File: src/rtl/dmem_pkg.sv
// Shared definitions for the load/store stage: FSM state encoding and
// the default access timeout.
package dmem_pkg;

    // FSM state encoding
    localparam logic [1:0] IDLE = 2'd0;
    localparam logic [1:0] REQ  = 2'd1;
    localparam logic [1:0] DONE = 2'd2;
    localparam logic [1:0] ERR  = 2'd3;

    // Default number of REQ cycles allowed before a bus error
    localparam int DEF_TIMEOUT = 16;

endpackage

File: src/rtl/wait_timer.sv
// Wait-cycle counter for the memory handshake. Counts while enabled,
// returns to zero on clear, and flags the last permitted cycle.
module wait_timer
    import dmem_pkg::*;
#(
    parameter int TIMEOUT = DEF_TIMEOUT,
    parameter int TW      = 5
) (
    input  logic          clk,
    input  logic          rst_n,
    input  logic          clr,
    input  logic          en,
    output logic [TW-1:0] count,
    output logic          expire
);

    localparam logic [TW-1:0] LAST = TW'(TIMEOUT - 1);

    logic [TW-1:0] count_q;
    logic [TW-1:0] count_d;

    // Next count: clear wins over enable
    always_comb begin
        count_d = count_q;
        if (clr) begin
            count_d = '0;
        end else if (en) begin
            count_d = count_q + 1'b1;
        end
    end

    // Counter register
    always_ff @(posedge clk or negedge rst_n) begin
        if (!rst_n) begin
            count_q <= '0;
        end else begin
            count_q <= count_d;
        end
    end

    assign count  = count_q;
    assign expire = (count_q == LAST);

endmodule

File: src/rtl/data_mem_ctrl.sv
// Load/store stage between the single-cycle datapath and a variable-latency
// word memory. Issues one req/ack transaction per aligned access and stalls
// the core until it completes, times out, or is rejected as misaligned.
module data_mem_ctrl
    import dmem_pkg::*;
#(
    parameter int Size    = 32,
    parameter int TIMEOUT = DEF_TIMEOUT,
    parameter int TW      = 5
) (
    input  logic            CLK,
    input  logic            Reset,
    input  logic            MemRead,
    input  logic            MemWrite,
    input  logic [Size-1:0] Addr,
    input  logic [Size-1:0] WriteData,
    output logic [Size-1:0] ReadData,
    output logic            Stall,
    output logic            MisalignErr,
    output logic            BusErr,
    output logic            mem_req,
    output logic            mem_we,
    output logic [Size-1:0] mem_addr,
    output logic [Size-1:0] mem_wdata,
    input  logic [Size-1:0] mem_rdata,
    input  logic            mem_ack
);

    logic [1:0]      state_q,     state_d;
    logic            mem_we_q,    mem_we_d;
    logic [Size-1:0] mem_addr_q,  mem_addr_d;
    logic [Size-1:0] mem_wdata_q, mem_wdata_d;
    logic [Size-1:0] rdata_q,     rdata_d;

    logic            access;
    logic            aligned;
    logic            start;
    logic            misalign;
    logic            in_req;
    logic            got_ack;
    logic            tmr_expire;
    logic [TW-1:0]   tmr_count;

    // Decode of the current access request; only meaningful in IDLE, the
    // inputs of an accepted instruction are never looked at again.
    always_comb begin
        access   = MemRead | MemWrite;
        aligned  = (Addr[1:0] == 2'b00);
        start    = (state_q == IDLE) && access && aligned;
        misalign = (state_q == IDLE) && access && !aligned;
        in_req   = (state_q == REQ);
        got_ack  = in_req && mem_ack;
    end

    // Timer runs only while waiting for ack and sits at zero otherwise
    wait_timer #(
        .TIMEOUT (TIMEOUT),
        .TW      (TW)
    ) u_wait_timer (
        .clk    (CLK),
        .rst_n  (Reset),
        .clr    (got_ack || !in_req),
        .en     (in_req),
        .count  (tmr_count),
        .expire (tmr_expire)
    );

    // Next-state and transaction register update
    always_comb begin
        state_d     = state_q;
        mem_we_d    = mem_we_q;
        mem_addr_d  = mem_addr_q;
        mem_wdata_d = mem_wdata_q;
        rdata_d     = rdata_q;
        case (state_q)
            IDLE: begin
                if (start) begin
                    // A simultaneous read+write request is executed as a write
                    mem_we_d    = MemWrite;
                    mem_addr_d  = {Addr[Size-1:2], 2'b00};
                    mem_wdata_d = WriteData;
                    state_d     = REQ;
                end else if (misalign) begin
                    rdata_d = '0;
                end
            end
            REQ: begin
                if (mem_ack) begin
                    if (!mem_we_q) begin
                        rdata_d = mem_rdata;
                    end
                    state_d = DONE;
                end else if (tmr_expire) begin
                    rdata_d = '0;
                    state_d = ERR;
                end
            end
            // The core commits during DONE, so the still-asserted request of
            // the finished instruction is deliberately ignored here.
            DONE:    state_d = IDLE;
            ERR:     state_d = IDLE;
            default: state_d = IDLE;
        endcase
    end

    // State and transaction registers
    always_ff @(posedge CLK or negedge Reset) begin
        if (!Reset) begin
            state_q     <= IDLE;
            mem_we_q    <= 1'b0;
            mem_addr_q  <= '0;
            mem_wdata_q <= '0;
            rdata_q     <= '0;
        end else begin
            state_q     <= state_d;
            mem_we_q    <= mem_we_d;
            mem_addr_q  <= mem_addr_d;
            mem_wdata_q <= mem_wdata_d;
            rdata_q     <= rdata_d;
        end
    end

    // Outputs; request and status decode from the state flop so an async
    // reset drops them immediately. Stall is raised combinationally in the
    // accepting IDLE cycle so the core never advances past the access.
    always_comb begin
        mem_req     = in_req;
        mem_we      = mem_we_q;
        mem_addr    = mem_addr_q;
        mem_wdata   = mem_wdata_q;
        BusErr      = (state_q == ERR);
        Stall       = Reset && (start || in_req);
        MisalignErr = Reset && misalign;
        ReadData    = misalign ? '0 : rdata_q;
    end

endmodule

File: config.mk
export PLATFORM = asap7
export DESIGN_NAME = data_mem_ctrl
export DESIGN_NICKNAME = d
export VERILOG_FILES = /design/src/rtl/dmem_pkg.sv /design/src/rtl/wait_timer.sv /design/src/rtl/data_mem_ctrl.sv
export SDC_FILE = /design/constraint.sdc
export NUM_CORES = 1
export LEC_CHECK = 0
export ABC_AREA = 1
export BUFFER_PORTS_ARGS = -buffer_cell BUFx3_ASAP7_75t_R
export CAP_MARGIN = 20
export CORE_ASPECT_RATIO = 1.1
export CORE_MARGIN = 1
export CORE_UTILIZATION = 53
export CORNER = BC
export DETAILED_ROUTE_END_ITERATION = 12
export GPL_TIMING_DRIVEN = 0
export PLACE_DENSITY = 0.83
export SLEW_MARGIN = 30
export SYNTH_ARGS = -nofsm -noshare
export SYNTH_HDL_FRONTEND = slang
export SYNTH_SLANG_ARGS = --single-unit
File: constraint.sdc
# times in ps, capacitances in fF
create_clock -name CLK -period 265 [get_ports CLK]
set_clock_uncertainty 5 [all_clocks]
set_input_delay 53 -clock CLK [delete_from_list [all_inputs] [get_ports CLK]]
set_output_delay 53 -clock CLK [all_outputs]
set_load 1 [all_outputs]
==> run metrics, run 1 <==
status complete, no violations; sw power 1.22 mW; PwrDens 28100 nW/µm²; drt initial violations 117; Commonest cells post-synth DFFASRHQNx1, INVx1, NOR2x1, OAI21x1, AOI21x1; sequential share of power 36.4%; antenna cell count 0; routed via count 6190; switching share of power 40.2%; GP Congestion 0.563; min cycle time layout 260 ps; Synth Register Bits 102; WS Path Type reg2out; flop-to-flop setup slack 48 ps; Avg WL per Cell 1.80 µm; grt total ovfl 0; GR Util M4 5.57%; CTS Buffer Depth 2; M2 Resource Use GR 23.2%; cell count after synthesis 571; Synth Area per Inst 0.140 µm²; Max-cap violations 0; first-pass GRT wire length 2920 µm; r2r endpoint rdata_q[6]; Arr. time, crit path 202 ps; Tightest Pin Transition 70.2 ps; Clock power frac 10.6%; CP max-delay cell DFFASRHQNx1; asr flop ratio synth 100%; Placed Cells incl. Taps 968; Power Total 3.04 mW; Critical Path End Type primary output; Max Freq 3.84 GHz; RSZ-0062 raised after global routing yes; share of the synthesized area in the top cell type 48.4%; final hold violations 0; max_slew headroom 78.1%; clock slew at reported path FFs 25 ps; IO buf count 199; share of cells above drive strength 1 31.3%; CP cell instances NAND2x2 -> NOR3x1 -> BUFx6f -> OA21x2 -> BUFx3; Worst Path Max Fanout 19; startpoint types flip-flop; Netlist cell types 22; initial core utilization 54.0%; Core Area 148 µm²; Post-Layout Cell Count 992; Critical Path End Stall; H-tree depth 3; mapped cell area 79.9 µm²; Buf/Inv on CP 2; Clock Latency Late Sink 49 ps; Crit path largest cell delay 52 ps; Syn-to-layout area delta 35.3%; CTS Buf Count 9; Worst R2R Path Depth 8; Ports 202; DP Wirelength 1450 µm; Hold Crit Class in2reg; setup TNS 0 ps; Die H 14.9 µm; clock tree root buffer cell BUFx4; # DRC 0; vias in the first global route 5988; nets@finish 994; most numerous cell in the Yosys netlist DFFASRHQNx1; Global Route Usage Sum 10.8%; Synth Flop Type DFFASRHQNx1; DRT antenna net count 0; Critical Path Start state_q[1]; M3 routed wirelength 832 µm; setup violators final 0; detail-routed via count per cell 6.24; M4 WL post-DR 259 µm; Ys Warns 1; maximum VDD drop 6600 µV; Reg2Reg Launch Point state_q[1]; Die ar. 204 µm²; largest net degree at the start of global routing 45; aggregate routed wire length 1790 µm; WL M2 599 µm; leakage power 53.3 nW; leading area contributor after synthesis DFFASRHQNx1; sequential share of the synthesized area 48.4%; CP delay by family, top flip-flops; row cnt 47; worst hold margin 5.32 ps; CTS tree built; synth top area cells DFFASRHQNx1, OAI21x1, AOI21x1; die extent in x 13.7 µm; drt first pass iters 3; Slew Limit Fails 0; period utilisation layout 98.3%; CTS sink cnt 102; critical path required time 207 ps; combinational share of power 52.9%; Worst path depth 5; Pint 1.82 mW; Final Core Density 73.0%; most crowded layer after global routing M2; GR Util M3 20.3%
## cell type report
cell class	count	area, µm²
plain buffers	39	4.02
clock buffers	10	0.991
clock inverters	6	1.08
fillers	782	39.9
inverters	104	4.64
multi-input cells	322	32.5
flip-flops and latches	102	38.7
well taps	94	2.74
tie cells	104	4.55
repair buffers	211	18.9
## state kept, by name (all words and copies together), names as in the netlist
register            count
mem_we                  1
rdata_q                32
u_wait_timer.count      5
mem_addr               30
mem_wdata              32
state_q                 2
## per-layer routing
metal	vias up	share of wire (%)
M7	-	0
M6	0	0
M5	0	5.5
M4	101	14
M3	476	46
M2	3265	33
M1	2348	-
## metrics by stage
| stage | setup slack (ps) | area, µm² |
|---|---|---|
| after floorplan | 39.8 | 84.3 |
| after global placement | 4.33 | 104 |
| after detailed placement | 4.28 | 105 |
| after CTS | 1.52 | 107 |
| after global routing | -1.18 | 108 |
| final | 4.64 | 108 |
## repair_timing
| item | CTS | global route |
|---|---|---|
| pin swaps | 0 | 1 |
| hold endpoints to repair | 7 | 0 |
| gates resized for setup | 1 | 6 |
| endpoints found under the setup margin | 32 | 30 |
| setup buffers | 2 | 7 |
| hold buffers | 1 | 0 |
## power groups by stage
stage                     Sequential, mW  Combinational, mW  Clock (mW)
after CTS                           1.10               1.59       0.327
after global routing                1.12               1.69       0.344
final                               1.11               1.61       0.323
after floorplan                     1.10               1.04           0
after detailed placement            1.13               1.57           0
after global placement              1.12               1.55           0
## worst min-delay path by stage
stage                            start           end  slack, ps  cells after the start
after CTS                 WriteData[4]  mem_wdata[4]          6                      2
after detailed placement   rdata_q[31]   rdata_q[31]         43                      3
final                     WriteData[4]  mem_wdata[4]          5                      2
after global routing          Addr[31]  mem_addr[31]          3                      2
after floorplan                  Reset  mem_addr[10]         31                      0
after global placement     rdata_q[31]   rdata_q[31]         42                      3
## placed cells by master, fill, tap and decap left out, types with 3 or more instances in the layout
cell | netlist | final
BUFx2 | 20 | 20
AO21x1 | 63 | 63
AOI21x1 | 66 | 66
BUFx6f | 3 | 5
NAND2x2 | 3 | 3
AND3x1 | 36 | 36
OAI21x1 | 67 | 67
BUFx4 | 0 | 9
NAND2x1 | 5 | 5
BUFx3 | 15 | 219
TIEHIx1 | 1 | 102
NOR2x1 | 73 | 73
DFFASRHQNx1 | 102 | 102
OA21x2 | 4 | 4
INVx1 | 100 | 100
BUFx12f | 3 | 3
## kinds of logic (layout without fill, tap and decap cells)
family | Yosys count | in the layout | share of synthesized area, %
AO/OA/AOI/OAI | 201 | 201 | 27.0
buffers and inverters | 145 | 370 | 10.8
AND/OR/NAND/NOR | 121 | 121 | 13.7
flip-flops | 102 | 102 | 48.4
other | 2 | 104 | 0.110
No activity file was read; power rests on OpenSTA's default activity.
==> run 2: changes to the inputs <==
--- a/config.mk
+++ b/config.mk
@@ -5,16 +5,16 @@
 export SDC_FILE = /design/constraint.sdc
 export NUM_CORES = 1
 export LEC_CHECK = 0
-export ABC_AREA = 1
+export ABC_AREA = 0
 export BUFFER_PORTS_ARGS = -buffer_cell BUFx3_ASAP7_75t_R
 export CAP_MARGIN = 20
 export CORE_ASPECT_RATIO = 1.1
 export CORE_MARGIN = 1
-export CORE_UTILIZATION = 53
+export CORE_UTILIZATION = 52
 export CORNER = BC
 export DETAILED_ROUTE_END_ITERATION = 12
 export GPL_TIMING_DRIVEN = 0
-export PLACE_DENSITY = 0.83
+export PLACE_DENSITY = 0.82
 export SLEW_MARGIN = 30
 export SYNTH_ARGS = -nofsm -noshare
 export SYNTH_HDL_FRONTEND = slang
==> run 2 against run 1 <==
  * Wire length rose by 1.8%
  * Critical path depth up 1
  * Critical endpoint is now ReadData[12]
  * Synthesized area decreased by 5.4%
  * Synthesized cell count down 7.7%
  * Die area decreased by 3.1%
  * Via count is 0.32% higher
  * Critical path type unchanged
  * Sequential cell count stayed put
  * Clock power increased by 1%
  * Hold slack gained 2.2 ps
  * Non-clock buffer count rose by 3
==> run metrics, run 2 <==
WL M2 651 µm (+8.7%); synth top area cells DFFASRHQNx1, NOR2x1, AO21x1; Ports 202 (unchanged); mapped cell area 75.5 µm² (-5.4%); DP Area 101 µm² (-4.2%); leading area contributor after synthesis DFFASRHQNx1; # DRC 0 (unchanged); asr flop ratio synth 100% (unchanged); H-tree depth 3 (unchanged); Avg WL per Cell 1.92 µm (+6.6%); Die ar. 198 µm² (-3.1%); antenna cell count 0 (unchanged); most numerous cell in the Yosys netlist DFFASRHQNx1; die extent in x 13.5 µm (-1.6%); worst slack at placement 15.7 ps (+11.4 ps); leakage power 57.8 nW (+8.3%); Hold Crit Class in2reg; Synth Flop Type DFFASRHQNx1; first-pass GRT wire length 2760 µm (-5.4%); CTS tree built; Max-cap violations 0 (unchanged); Commonest cells post-synth DFFASRHQNx1, INVx1, NOR2x1, AO21x1, AND2x2; Max Freq 3.80 GHz (-1.2%); Synth Register Bits 102 (unchanged); RSZ-0062 raised after global routing yes; Power Total 2.19 mW (-28%); min cycle time layout 263 ps (+3.07 ps); CTS Buffer Depth 2 (unchanged); aggregate routed wire length 1820 µm (+1.8%); DP Wirelength 1370 µm (-5.6%); share of cells above drive strength 1 44.3% (+13 points); status complete, no violations; Synth Area per Inst 0.143 µm² (+2.5%); Die H 14.6 µm (-1.6%); Core Area 142 µm² (-3.9%); period utilisation layout 99.4% (+1.2 points); Critical Path End Type primary output; GP Congestion 0.568 (+0.89%); commonest non-fill, non-tap cells in the layout BUFx3, DFFASRHQNx1, TIEHIx1, INVx1, NOR2x1; row cnt 46 (-2.1%); nets@finish 953 (-4.1%); max_slew headroom 78.0% (about the same); largest net degree at the start of global routing 44 (-2.2%); detail-routed via count per cell 6.55 (+5.0%); WS Path Type reg2out; Global Route Usage Sum 10.8% (about the same); most common cell after layout, fill and taps aside BUFx3; drt initial violations 176 (+50%); cell count after synthesis 527 (-7.7%); Final Core Density 75.1% (+2.1 points); Placed Cells incl. Taps 922 (-4.8%); routed via count 6210 (+0.32%); clock tree root buffer cell BUFx4; M3 routed wirelength 834 µm (+0.24%); Slew Limit Fails 0 (unchanged); clock slew at reported path FFs 22 ps (-3 ps); startpoint types flip-flop; vias in the first global route 5684 (-5.1%); PwrDens 20500 nW/µm² (-27%); initial core utilization 53.1% (-0.84 points); DRT antenna net count 0 (unchanged); IO buf count 199 (unchanged); drt first pass iters 4 (+1); final hold violations 0 (unchanged); Finished Cell Area 107 µm² (-1.2%); Arr. time, crit path 205 ps (+3 ps); Post-Layout Cell Count 948 (-4.4%); grt total ovfl 0 (unchanged); Netlist cell types 22 (unchanged); sequential share of the synthesized area 51.2% (+2.8 points); maximum VDD drop 5220 µV (-21%); slack of the critical path 1.56 ps (-3.07 ps); share of the synthesized area in the top cell type 51.2% (+2.8 points); critical path required time 207 ps (about the same); Tightest Pin Transition 70.3 ps (+0.0688 ps); CTS sink cnt 102 (unchanged); Syn-to-layout area delta 41.4%; Worst Path Max Fanout 5 (-14); M4 WL post-DR 257 µm (-0.77%); setup violators final 0 (unchanged); Ys Warns 1 (unchanged); Clock Latency Late Sink 48 ps (about the same); CTS Buf Count 9 (unchanged)
==> run 2: per-layer routing <==
metal,GRT usage [%],share of wire [%],vias up
M1,-,-,2293
M3,19.8,46,549
M7,0,0,-
M6,0,0,0
M5,3.66,4.4,0
M2,26.1,36,3285
M4,4.29,14,83
==> run 2: worst max-delay path, cell delays in order, from the launching register on <==
cell and delay, ps:
DFFASRHQNx1 47, OA211x2 35, OAI21x1 11, BUFx6f 19, BUFx6f 16, AND2x4 14
BUFx6f 11
==> run 2: report_power, final <==
part           internal (mW)  switching [mW]  total (mW)
combinational          0.633           0.421        1.05
sequential             0.713          0.0933       0.806
clock                  0.134           0.193       0.327
total                   1.48           0.707        2.19
==> run 2: metrics by stage <==
step                      hold slack (ps)  TNS (ps)
after CTS                           0.963     -7.79
final                                7.52         0
after global placement               42.7     -21.7
after global routing                 4.54      -133
after floorplan                      31.1         0
after detailed placement             43.6         0
==> run 2: path summary, 6_finish.rpt <==
kind	cells after the start	startpoint	slack (ps)	end
hold / removal	2	WriteData[23]	8	mem_wdata[23]
max in group asynchronous	3	Reset	184	rdata_q[14]
setup / recovery	6	state_q[0]	2	ReadData[12]
min in group asynchronous	2	Reset	12	mem_addr[27]
setup reg to reg	6	state_q[0]	57	rdata_q[10]
hold reg to reg	2	u_wait_timer.count[2]	44	u_wait_timer.count[2]
==> run 2: area by class of cell <==
| cell class | instances | area, µm² |
|---|---|---|
| flip-flops and latches | 102 | 38.7 |
| fillers | 698 | 35.4 |
| multi-input cells | 281 | 30.1 |
| repair buffers | 214 | 20.7 |
| tie cells | 104 | 4.55 |
| inverters | 101 | 4.42 |
| plain buffers | 39 | 4.04 |
| well taps | 92 | 2.68 |
| clock buffers | 11 | 1.33 |
| clock inverters | 4 | 0.350 |
==> run 2: logic make-up after synthesis <==
family          count (synthesis)  synth area share, %
compound gates                169                 24.7
flops                         102                 51.2
simple gates                  110                 12.8
buf+inv                       142                 10.7
other cells                     2                0.116
xor+xnor                        2                0.425
==> run 2: what timing repair did <==
item	in CTS	in global routing
setup buffers	4	4
hold buffers	0	1
endpoints found under the setup margin	33	31
gates cloned	1	3
pin swaps	1	1
resized for setup	15	51
hold endpoints to repair	0	6
==> run 3: changes to the inputs <==
--- a/config.mk
+++ b/config.mk
@@ -6,7 +6,7 @@
 export NUM_CORES = 1
 export LEC_CHECK = 0
 export ABC_AREA = 0
-export BUFFER_PORTS_ARGS = -buffer_cell BUFx3_ASAP7_75t_R
+export BUFFER_PORTS_ARGS = -buffer_cell BUFx2_ASAP7_75t_R
 export CAP_MARGIN = 20
 export CORE_ASPECT_RATIO = 1.1
 export CORE_MARGIN = 1
==> run 3 against run 2 <==
  * Core utilization fell by 3.2 points
  * Wire length down 1.7%
  * Clock power up 6.4%
  * Final area down 4.2%
  * Critical path depth stayed put
  * Critical endpoint is now ReadData[8]
  * Total power decreased by 4.6%
  * Non-clock buffer count is 3 lower
  * Sequential power about the same
  * Final cell count down 0.21%
  * Global-route usage rose by 0.13 points
  * Largest power group unchanged
==> run metrics, run 3 (same netlist as run 2, synthesis figures left out) <==
status complete, no violations; RSZ-0062 raised after global routing yes; aggregate routed wire length 1790 µm (-1.7%); CTS Buffer Depth 2 (unchanged); Hold Crit Class in2reg; maximum VDD drop 4820 µV (-7.8%); final hold violations 0 (unchanged); row cnt 46 (unchanged); M3 routed wirelength 814 µm (-2.4%); Finished Cell Area 102 µm² (-4.2%); CP delay by family, top buffers and inverters; CTS Buf Count 9 (unchanged); M4 WL post-DR 263 µm (+2.3%); DRT antenna net count 0 (unchanged); CTS tree built; most common cell after layout, fill and taps aside BUFx2; detail-routed via count per cell 6.58 (+0.41%); WS Path Type reg2out; Power Total 2.09 mW (-4.6%); Slew Limit Fails 0 (unchanged); Crit path largest cell delay 47 ps (about the same); WL M2 620 µm (-4.8%); critical path required time 207 ps (about the same); CP max-delay cell DFFASRHQNx1; GP Congestion 0.564 (-0.60%); # DRC 0 (unchanged); PwrDens 20400 nW/µm² (-0.45%); first-pass GRT wire length 2780 µm (+0.80%); H-tree depth 3 (unchanged); largest net degree at the start of global routing 46 (+4.5%); IO buf count 199 (unchanged); Die ar. 198 µm² (unchanged); Die H 14.6 µm (unchanged); antenna cell count 0 (unchanged); Syn-to-layout area delta 35.4%; clock slew at reported path FFs 22 ps (about the same); die extent in x 13.5 µm (unchanged); setup violators final 0 (unchanged); Arr. time, crit path 206 ps (about the same); Max-cap violations 0 (unchanged); Max Freq 3.79 GHz (-0.16%); share of cells above drive strength 1 44.1% (-0.13 points); Core Area 142 µm² (unchanged); max_slew headroom 71.7% (-6.3 points); Tightest Pin Transition 90.6 ps (+20.3 ps); DP Wirelength 1360 µm (-0.58%); nets@finish 950 (-0.31%); Clock Latency Late Sink 49 ps (about the same); DP Area 97.8 µm² (-2.9%); Buf/Inv on CP 3 (unchanged); clock tree root buffer cell BUFx4; Critical Path End Type primary output; period utilisation layout 99.6% (+0.16 points); drt first pass iters 4 (unchanged); grt total ovfl 0 (unchanged); leakage power 50.9 nW (-12%); setup TNS 0 ps (unchanged); Global Route Usage Sum 11.0% (+0.13 points); Ports 202 (unchanged); Avg WL per Cell 1.89 µm (-1.5%); routed via count 6222 (+0.19%); vias in the first global route 5814 (+2.3%); CTS sink cnt 102 (unchanged); drt initial violations 188 (+6.8%); commonest non-fill, non-tap cells in the layout BUFx2, DFFASRHQNx1, TIEHIx1, INVx1, NOR2x1; CP cell instances OA211x2 -> OAI21x1 -> BUFx6f -> BUFx4f -> AND2x2 -> BUFx3; startpoint types flip-flop; Worst Path Max Fanout 6 (+1); min cycle time layout 264 ps (+0.423 ps); initial core utilization 53.1% (unchanged)
## run 3: changes by cell type in the layout (fill, tap and decap cells not counted), sizes merged
cell     change
CKINVDC      +1
BUF          -3
## run 3: path summary, 6_finish.rpt
path / startpoint / endpoint / slack (ps) / depth (start not counted)
setup / recovery: state_q[0] / ReadData[8] / 1 / 6
hold / removal: WriteData[20] / mem_wdata[20] / 8 / 2
setup reg to reg: state_q[0] / mem_addr[18] / 54 / 7
hold reg to reg: mem_wdata[24] / mem_wdata[24] / 45 / 2
max in group asynchronous: Reset / rdata_q[13] / 182 / 3
min in group asynchronous: Reset / mem_addr[27] / 10 / 2
## run 3: per-layer routing
layer  global-route usage (%)  share of wire, %
M3                       20.4                45
M2                       25.3                35
M4                       4.19                15
M6                          0                 0
M5                       4.57               5.2
M7                          0                 0
## run 3: timing repair
item	in CTS	in global routing
cloned	2	1
pin swaps	1	1
setup buffers	4	2
gates resized for setup	42	11
hold buffers	1	0
hold endpoints to repair	15	0
endpoints found under the setup margin	33	30
## run 3: power breakdown
group	internal, mW	leakage [nW]	total (mW)	switching (mW)
clock network	0.146	1.48	0.348	0.202
registers	0.713	11.3	0.807	0.0940
logic	0.535	38.0	0.931	0.396
total	1.39	50.9	2.09	0.692
## run 3: layout make-up
class                   instances  area (µm²)
repair buffers                211        16.8
tie cells                     104        4.55
well taps                      92        2.68
inverters                     101        4.42
flip-flops and latches        102        38.7
plain buffers                  39        4.04
multi-input cells             281        29.1
clock buffers                  11        1.39
fillers                       705        39.9
clock inverters                 5       0.656
## run 3: stage by stage
step           std cells  util, %  hold WS, ps  setup slack, ps
2_1_floorplan        629        -         31.1             43.5
3_3_place_gp         920     68.4         42.7            -77.0
3_5_place_dp         922     68.8         44.3             11.5
4_1_cts              944     71.5         6.70            -3.56
5_1_grt              946     72.0         3.70            -5.81
6_report             946     72.0         8.35             1.14
